<file path="config.mk">
export PLATFORM = asap7
export DESIGN_NAME = uart_tx
export DESIGN_NICKNAME = d
export VERILOG_FILES = /design/src/rtl/uart_pkg.sv /design/src/rtl/uart_bit_timer.sv /design/src/rtl/uart_tx.sv
export SDC_FILE = /design/constraint.sdc
export NUM_CORES = 1
export LEC_CHECK = 0
export BUFFER_PORTS_ARGS = -buffer_cell BUFx2_ASAP7_75t_R
export CAP_MARGIN = 20
export CORE_MARGIN = 2.5
export CORE_UTILIZATION = 45
export CORNER = WC
export DETAILED_ROUTE_END_ITERATION = 10
export PLACE_DENSITY_LB_ADDON = 0.25
export SYNTH_ARGS = -nofsm -noshare
export SYNTH_HDL_FRONTEND = slang
export SYNTH_SLANG_ARGS = --single-unit
</file>
<file path="constraint.sdc">
# times in ps, capacitances in fF
create_clock -name clk -period 485 [get_ports clk]
set_input_delay 48.5 -clock clk [delete_from_list [all_inputs] [get_ports clk]]
set_output_delay 48.5 -clock clk [all_outputs]
set_load 2 [all_outputs]
</file>
<file path="src/rtl/uart_pkg.sv">
// Definitions shared by the UART transmitter and receiver: FSM state encoding
// and the baud-rate divider constant.
package uart_pkg;

   localparam int DATA_W = 8;

   typedef enum logic [2:0] {
      IDLE      = 3'd0,
      START_BIT = 3'd1,
      DATA_BITS = 3'd2,
      STOP_BIT  = 3'd3,
      CLEAN_UP  = 3'd4
   } uart_state_e;

   function automatic int bit_cycles(input int freq, input int baud_rate);
      return freq / baud_rate;
   endfunction

endpackage

</file>
<file path="src/rtl/uart_bit_timer.sv">
// Bit-period timer: while run is high it counts clocks and flags the last
// clock of each bit period, then restarts from zero on its own.
module uart_bit_timer #(
   parameter int BIT_CYCLES = 2500
) (
   input  logic clk,
   input  logic reset,
   input  logic clear,
   input  logic run,
   output logic bit_done
);

   localparam int CW = $clog2(2 * BIT_CYCLES);
   localparam logic [CW-1:0] LAST = CW'(BIT_CYCLES - 1);

   logic [CW-1:0] count_q;
   logic [CW-1:0] count_d;

   assign bit_done = run && (count_q == LAST);

   always_comb begin
      count_d = count_q;
      if (clear || bit_done) begin
         count_d = '0;
      end else if (run) begin
         count_d = count_q + CW'(1);
      end else begin
         count_d = count_q;
      end
   end

   always_ff @(posedge clk) begin
      if (reset) begin
         count_q <= '0;
      end else begin
         count_q <= count_d;
      end
   end

endmodule

</file>
<file path="src/rtl/uart_tx.sv">
// 8N1 UART transmitter with a one-byte holding register so that a queued byte
// follows the current frame's stop bit with no idle gap.
module uart_tx
   import uart_pkg::*;
#(
   parameter int FREQ      = 24_000_000,
   parameter int BAUD_RATE = 9600,
   parameter int STOP_BITS = 1
) (
   input  logic              clk,
   input  logic              reset,
   input  logic              tx_start,
   input  logic [DATA_W-1:0] DATA_byte,
   output logic              tx_ready,
   output logic              tx_busy,
   output logic              done_tick,
   output logic              tx_serial
);

   localparam int BIT_CYCLES = bit_cycles(FREQ, BAUD_RATE);
   localparam int STOP_N = (STOP_BITS == 2) ? 2 : 1;
   localparam logic [2:0] STOP_LAST = 3'(STOP_N - 1);

   uart_state_e       state_q, state_d;
   logic [DATA_W-1:0] hold_data_q, hold_data_d;
   logic              hold_valid_q, hold_valid_d;
   logic [DATA_W-1:0] shifter_q, shifter_d;
   logic [2:0]        bit_idx_q, bit_idx_d;
   logic              frame_end_q, frame_end_d;
   logic              tx_serial_q, tx_serial_d;
   logic              tx_ready_q, tx_ready_d;
   logic              tx_busy_q, tx_busy_d;
   logic              done_tick_q, done_tick_d;

   logic accept;
   logic timer_clear;
   logic timer_run;
   logic bit_done;

   assign accept = tx_start && tx_ready_q;

   uart_bit_timer #(
      .BIT_CYCLES(BIT_CYCLES)
   ) u_bit_timer (
      .clk     (clk),
      .reset   (reset),
      .clear   (timer_clear),
      .run     (timer_run),
      .bit_done(bit_done)
   );

   always_comb begin
      state_d      = state_q;
      hold_data_d  = hold_data_q;
      hold_valid_d = hold_valid_q;
      shifter_d    = shifter_q;
      bit_idx_d    = bit_idx_q;
      frame_end_d  = 1'b0;
      timer_clear  = 1'b0;
      timer_run    = 1'b0;

      if (accept) begin
         hold_data_d  = DATA_byte;
         hold_valid_d = 1'b1;
      end else begin
         hold_valid_d = hold_valid_q;
      end

      case (state_q)
         IDLE: begin
            if (hold_valid_q) begin
               shifter_d    = hold_data_q;
               hold_valid_d = 1'b0;
               timer_clear  = 1'b1;
               state_d      = START_BIT;
            end else begin
               state_d = IDLE;
            end
         end
         START_BIT: begin
            timer_run = 1'b1;
            if (bit_done) begin
               bit_idx_d = 3'd0;
               state_d   = DATA_BITS;
            end else begin
               state_d = START_BIT;
            end
         end
         DATA_BITS: begin
            timer_run = 1'b1;
            if (bit_done) begin
               shifter_d = {1'b0, shifter_q[DATA_W-1:1]};
               if (bit_idx_q == 3'd7) begin
                  bit_idx_d = 3'd0;
                  state_d   = STOP_BIT;
               end else begin
                  bit_idx_d = bit_idx_q + 3'd1;
               end
            end else begin
               state_d = DATA_BITS;
            end
         end
         STOP_BIT: begin
            timer_run = 1'b1;
            // bit_idx doubles as the stop-bit counter for the two-stop-bit mode
            if (bit_done && (bit_idx_q == STOP_LAST)) begin
               frame_end_d = 1'b1;
               bit_idx_d   = 3'd0;
               if (hold_valid_q) begin
                  shifter_d    = hold_data_q;
                  hold_valid_d = 1'b0;
                  timer_clear  = 1'b1;
                  state_d      = START_BIT;
               end else begin
                  state_d = CLEAN_UP;
               end
            end else if (bit_done) begin
               bit_idx_d = bit_idx_q + 3'd1;
            end else begin
               state_d = STOP_BIT;
            end
         end
         CLEAN_UP: begin
            state_d = IDLE;
         end
         default: begin
            state_d = IDLE;
         end
      endcase

      tx_ready_d  = !hold_valid_d;
      done_tick_d = frame_end_q;
   end

   always_comb begin
      tx_serial_d = 1'b1;
      tx_busy_d   = 1'b0;
      case (state_q)
         IDLE: begin
            tx_serial_d = 1'b1;
            tx_busy_d   = 1'b0;
         end
         START_BIT: begin
            tx_serial_d = 1'b0;
            tx_busy_d   = 1'b1;
         end
         DATA_BITS: begin
            tx_serial_d = shifter_q[0];
            tx_busy_d   = 1'b1;
         end
         STOP_BIT, CLEAN_UP: begin
            tx_serial_d = 1'b1;
            tx_busy_d   = 1'b1;
         end
         default: begin
            tx_serial_d = 1'b1;
            tx_busy_d   = 1'b0;
         end
      endcase
   end

   always_ff @(posedge clk) begin
      if (reset) begin
         state_q      <= IDLE;
         hold_data_q  <= '0;
         hold_valid_q <= 1'b0;
         shifter_q    <= '0;
         bit_idx_q    <= 3'd0;
         frame_end_q  <= 1'b0;
         tx_serial_q  <= 1'b1;
         tx_ready_q   <= 1'b1;
         tx_busy_q    <= 1'b0;
         done_tick_q  <= 1'b0;
      end else begin
         state_q      <= state_d;
         hold_data_q  <= hold_data_d;
         hold_valid_q <= hold_valid_d;
         shifter_q    <= shifter_d;
         bit_idx_q    <= bit_idx_d;
         frame_end_q  <= frame_end_d;
         tx_serial_q  <= tx_serial_d;
         tx_ready_q   <= tx_ready_d;
         tx_busy_q    <= tx_busy_d;
         done_tick_q  <= done_tick_d;
      end
   end

   assign tx_serial = tx_serial_q;
   assign tx_ready  = tx_ready_q;
   assign tx_busy   = tx_busy_q;
   assign done_tick = done_tick_q;

endmodule

</file>
==> results_dict.tcl, run 1 <==
set metrics [dict create \
    status "complete, no violations" \
    clk_path_buf_depth 2 \
    cts.repair.resized 0 \
    rsz0062_at_grt "no" \
    peakVddDrop_v 0.00107 \
    slowest_stage "DFFHQNx1" \
    placed_cells 299 \
    p_leak_uw 0.418 \
    cts_setup_buffers 0 \
    clock-sinks 41 \
    clockRootBuffer "BUFx2" \
    synth_warnings 1 \
    internal_power_uw 114 \
    yosysSeqAreaShare_pct 38.2 \
    holdCritPathClass "in2reg" \
    switchingPower_uw 37.8 \
    power_density_mw_per_mm2 4460 \
    finalClockSkew_ps 9.71 \
    drc_errors 0 \
    synth.distinct_cells 30 \
    netlist_top_cells_area "DFFHQNx1 (38%), OA211x2 (6.0%), NAND2x1 (5.6%)" \
    regToRegSetupSlack_ps 29 \
    nNetsFinal 262 \
    power_frac_comb_pct 13.4 \
    synth_common_cells "DFFHQNx1 (41), BUFx2 (21), NAND2x1 (20)" \
    initial_core_util_pct 46.7 \
    core_area_um2 66.9 \
    final_core_util_pct 50.9 \
    portBuffers 14 \
    vias_per_cell 6.56 \
    track_usage_pct 3.59 \
    clk_pin_slew_ps 59 \
    async_flop_share_pct 0 \
    dpl.hpwl_um 372 \
    grt_start_max_net_pins 25 \
    cap_violations 0 \
    wl_um 526 \
    synthFlopType "DFFHQNx1" \
    max_clock_freq_mhz 2190 \
    slew-limit-headroom_pct 33.4 \
    crit_type "reg2reg" \
    synth_top_cell_by_area "DFFHQNx1" \
    routed-via-count 2048 \
    seq_power_share_pct 56.6 \
    finalHoldViolations 0 \
    num_rows 30 \
    crit_chain "OR3x1 > OR5x1 > OR5x1 > OAI21x1 > AND3x2" \
    drtIter0Drc 56 \
    yosysMostFrequentCell "DFFHQNx1" \
    syn_inst 238 \
    post-route-min-period_ps 456 \
    finalMaxSlewViolations 0 \
    worstSkewPairLatency_ps 80 \
    grt_pass1_vias 1810 \
    dieHeight_um 13.3 \
    layout-drive-gt1-share_pct 33.3 \
    synth_top_area_share_pct 38.2 \
    max_slew.worst_pin.slew_ps 213 \
    fp.dieArea_um2 178 \
    max_stage_delay_ps 114 \
    antenna_cells 0 \
    arrival_ps 511 \
    period_share_pct 94.0 \
    worstSetupStartpointType "flip-flop" \
    endpoint_kind "flip-flop" \
    switching_share_pct 24.9 \
    wl_per_cell_um 1.69 \
    multi_input_area_um2 16.7 \
    io_pins 15 \
    postRouteAntennaNets 0 \
    cts_hold_buf 0 \
    required_ps 540 \
    cp_top_family "simple AND/OR/NAND/NOR gates" \
    nFillCells 370 \
    avgSynthCellArea_um2 0.131 \
    htree_levels 2 \
    ff_latch_area_um2 12.0 \
    grt_pass1_wl_um 849 \
    place_congestion 0.517 \
    worst_slack_ps 29.2 \
    worst_path_most_repeated_cell "OR5x1" \
    fin_cells 312 \
    area_growth_pct 9.00 \
    cp_max_fo 5 \
    setup_viol 0 \
    ys_ff_latch 41 \
    power_frac_clock_pct 30.0 \
    die-width_um 13.3 \
    finalSetupTns_ps 0 \
    numCtsBuffers 5 \
    cts_tree "done" \
    grt.overflow.total 0 \
    pre_cts_slack_ps 43.7 \
    worst-path-buf-inv 0 \
    synth_fp_nets 249 \
    synth.cell_area_um2 31.3 \
    first_pass_iters 3 \
]
through the flow:
step           power, uW  hold WS, ps  instance area (um2)
5_1_grt              156        0.976                 34.1
3_5_place_dp         109         72.8                 32.9
3_3_place_gp         109         72.1                 32.9
6_report             152         8.19                 34.1
4_1_cts              153         4.29                 33.7
2_1_floorplan        108         71.7                 31.3
logic make-up after synthesis:
logic type | after synthesis | synth area share, %
simple gates | 98 | 29.5
compound gates | 52 | 20.1
flops | 41 | 38.2
xor+xnor | 7 | 3.64
buf+inv | 40 | 8.49
power groups by stage:
stage / clock network [uW] / logic (uW) / registers, uW
after floorplan: 0 / 18.8 / 89.0
after global placement: 0 / 19.7 / 89.4
after detailed placement: 0 / 19.8 / 89.4
after CTS: 46.9 / 19.9 / 86.1
after global routing: 48.5 / 21.6 / 86.4
final: 45.6 / 20.4 / 86.0
final cells by class:
cell class,instances,share of cell area (%)
Sequential cell,41,35.1
Inverter,15,1.93
Tap cell,60,5.13
Clock buffer,8,2.35
Multi-Input combinational cell,157,48.9
Timing Repair Buffer,31,6.63
sequential cells by signal, indices dropped and copies added, names as in the netlist:
signal,flops
hold_data_q,8
bit_idx_q,3
u_bit_timer.count_q,13
done_tick_d,1
tx_busy,1
tx_ready,1
hold_valid_q,1
tx_serial,1
state_q,3
done_tick,1
shifter_q,8
path summary, 6_finish.rpt:
kind | start | to | cells after the start
worst max-delay path | u_bit_timer.count_q[0]$_SDFFE_PP0P_ | u_bit_timer.count_q[12]$_SDFFE_PP0P_ | 5
worst min-delay path | DATA_byte[0] | hold_data_q[0]$_SDFFE_PP0P_ | 2
worst max register to register | u_bit_timer.count_q[0]$_SDFFE_PP0P_ | u_bit_timer.count_q[12]$_SDFFE_PP0P_ | 5
worst min register to register | done_tick_d$_SDFF_PP0_ | done_tick$_SDFF_PP0_ | 1
routing by layer:
metal / vias to the layer above / routed length [um] / share of wire [%] / GRT usage, %
M1: 858 / - / - / -
M2: 1088 / 232 / 44 / 8.61
M3: 87 / 232 / 44 / 6.20
M4: 15 / 44 / 8.4 / 1.60
M5: 0 / 15 / 2.9 / 1.15
M6: 0 / 0 / 0 / 0
M7: - / 0 / 0 / 0
cell usage in the layout, fill, tap and decap left out, drive strengths merged:
cell    instances
NOR2           12
AOI221          1
AO21           12
OR2             4
AND4           10
OR5             4
AND3           15
OA21            3
AO33            1
NAND2          20
AND5            2
XOR2            3
DFFHQN         41
XNOR2           4
INV            15
AO221           1
OR4             5
OAI21           6
AOI21           4
OR3            14
OA211          16
BUF            39
AOI211          8
AND2           12
Note: power is estimated with default switching activity, not from simulation.
==> run 2: changes to the inputs <==
--- a/config.mk
+++ b/config.mk
@@ -8,7 +8,7 @@
 export BUFFER_PORTS_ARGS = -buffer_cell BUFx2_ASAP7_75t_R
 export CAP_MARGIN = 20
 export CORE_MARGIN = 2.5
-export CORE_UTILIZATION = 45
+export CORE_UTILIZATION = 30
 export CORNER = WC
 export DETAILED_ROUTE_END_ITERATION = 10
 export PLACE_DENSITY_LB_ADDON = 0.25
==> run 2 against run 1 <==
  * Flip-flop and latch count unchanged
  * Global-route usage shrank 0.60 points
  * Critical path depth unchanged
  * Utilization fell by 17 points
  * Worst hold slack better by 18 ps
  * Via count is 3.5% higher
  * Count of clock-buffer cells in the layout down 2
  * Clock skew rose by 1.9 ps
  * Critical path type unchanged
  * Largest cell class unchanged
==> results_dict.tcl, run 2 (synthesis results as in run 1) <==
set metrics [dict create \
    status "complete, no violations" \
    rr_worst_depth 5 \
    max_clock_freq_mhz 2200 \
    drc_errors 0 \
    holdCritPathClass "in2reg" \
    use_m3_pct 5.08 \
    required_ps 545 \
    die-width_um 15.2 \
    postRouteAntennaNets 0 \
    slew-limit-headroom_pct 32.0 \
    post-route-min-period_ps 456 \
    use_m2_pct 7.30 \
    p_leak_uw 0.426 \
    numCtsBuffers 5 \
    drtIter0Drc 66 \
    antenna_cells 0 \
    grt_pass1_wl_um 901 \
    finalMaxSlewViolations 0 \
    period_share_pct 93.9 \
    grt_start_max_net_pins 25 \
    vias_per_cell 6.44 \
    hold_depth 3 \
    grt_pass1_vias 1859 \
    arrival_ps 515 \
    layout_common_cells "DFFHQNx1 (41), BUFx2 (38), NAND2x1 (20)" \
    finalSetupTns_ps 0 \
    initial_core_util_pct 30.8 \
    cts.repair.resized 0 \
    setup_viol 0 \
    wl_m2_um 259 \
    layout-drive-gt1-share_pct 34.1 \
    area_growth_pct 11.6 \
    top_register "u_bit_timer.count_q" \
    cts_tree "done" \
    dieHeight_um 15.2 \
    core_area_um2 101 \
    finalClockSkew_ps 11.6 \
    track_usage_pct 2.99 \
    wl_um 566 \
    reg_top3 "u_bit_timer.count_q x13, hold_data_q x8, shifter_q x8" \
    first_pass_iters 3 \
    rsz0062_at_grt "no" \
    nFillCells 484 \
    clock-sinks 41 \
    cp_max_fo 8 \
    final_common_cell "DFFHQNx1" \
    finalHoldViolations 0 \
    crit_type "reg2reg" \
    clockRootBuffer "BUFx2" \
    peakVddDrop_v 0.00141 \
    worstSetupStartpointType "flip-flop" \
    nNetsFinal 265 \
    endpoint_kind "flip-flop" \
    num_rows 37 \
    max_slew.worst_pin.slew_ps 218 \
    busiest_layer "M2" \
    routed-via-count 2119 \
    grt.overflow.total 0 \
    htree_levels 2 \
    finalPower_uw 162 \
    use_m4_pct 1.01 \
    place_congestion 0.546 \
    route.m4.wl_um 36 \
    wl_m3_um 248 \
    io_pins 15 \
    fp.dieArea_um2 231 \
    largest_reg_flops 13 \
    portBuffers 14 \
    wl_per_cell_um 1.72 \
    holdWs_ps 26.1 \
    dpl.hpwl_um 392 \
    power_density_mw_per_mm2 4650 \
    clk_path_buf_depth 2 \
    clk_pin_slew_ps 71 \
    cap_violations 0 \
    worstSkewPairLatency_ps 85 \
]
-- run 2: layout make-up --
cell class,instances,area [um2],area share [%]
clock buffer,6,0.802,2.30
inverter,15,0.656,1.88
tap,74,2.16,6.18
sequential,41,12.0,34.3
multi-input combinational,157,16.7,47.7
timing repair buffer,34,2.49,7.15
clock inverter,2,0.175,0.501
-- run 2: metrics by stage --
step           instance area (um2)  worst slack [ps]  util [%]  std cells
3_3_place_gp                  33.3              43.2      32.9        313
4_1_cts                       34.9              28.2      34.4        329
5_1_grt                       34.9              17.6      34.4        329
6_report                      34.9              29.4      34.4        329
2_1_floorplan                 31.3              38.0         -        238
3_5_place_dp                  33.3              39.9      32.9        313
-- run 2: worst paths after layout --
| path | from | to | slack (ps) |
|---|---|---|---|
| setup reg to reg | u_bit_timer.count_q[2]$_SDFFE_PP0P_ | u_bit_timer.count_q[12]$_SDFFE_PP0P_ | 29 |
| hold / removal | DATA_byte[1] | hold_data_q[1]$_SDFFE_PP0P_ | 26 |
| hold reg to reg | done_tick_d$_SDFF_PP0_ | done_tick$_SDFF_PP0_ | 71 |
| setup / recovery | u_bit_timer.count_q[2]$_SDFFE_PP0P_ | u_bit_timer.count_q[12]$_SDFFE_PP0P_ | 29 |
-- run 2: repair_timing --
action / CTS / global route
setup buffers: 0 / 0
hold buffers: 8 / 0
endpoints found under the hold margin: 8 / 0
-- run 2: worst max-delay path, stage by stage, from the launching register on --
cell and delay [ps]:
DFFHQNx1 104, OR3x1 56, OR5x1 106, OR5x1 101, OAI21x1 24, AND3x2 43
-- run 2: power by group --
group	internal, uW	switching (uW)
sequential	83.3	2.39
combinational	9.99	10.8
clock	26.4	28.7
-- run 2: metal layers --
metal | vias up | share of wire [%]
M5 | 0 | 3.9
M7 | - | 0
M1 | 864 | -
M3 | 83 | 44
M6 | 0 | 0
M4 | 9 | 6.4
M2 | 1163 | 46
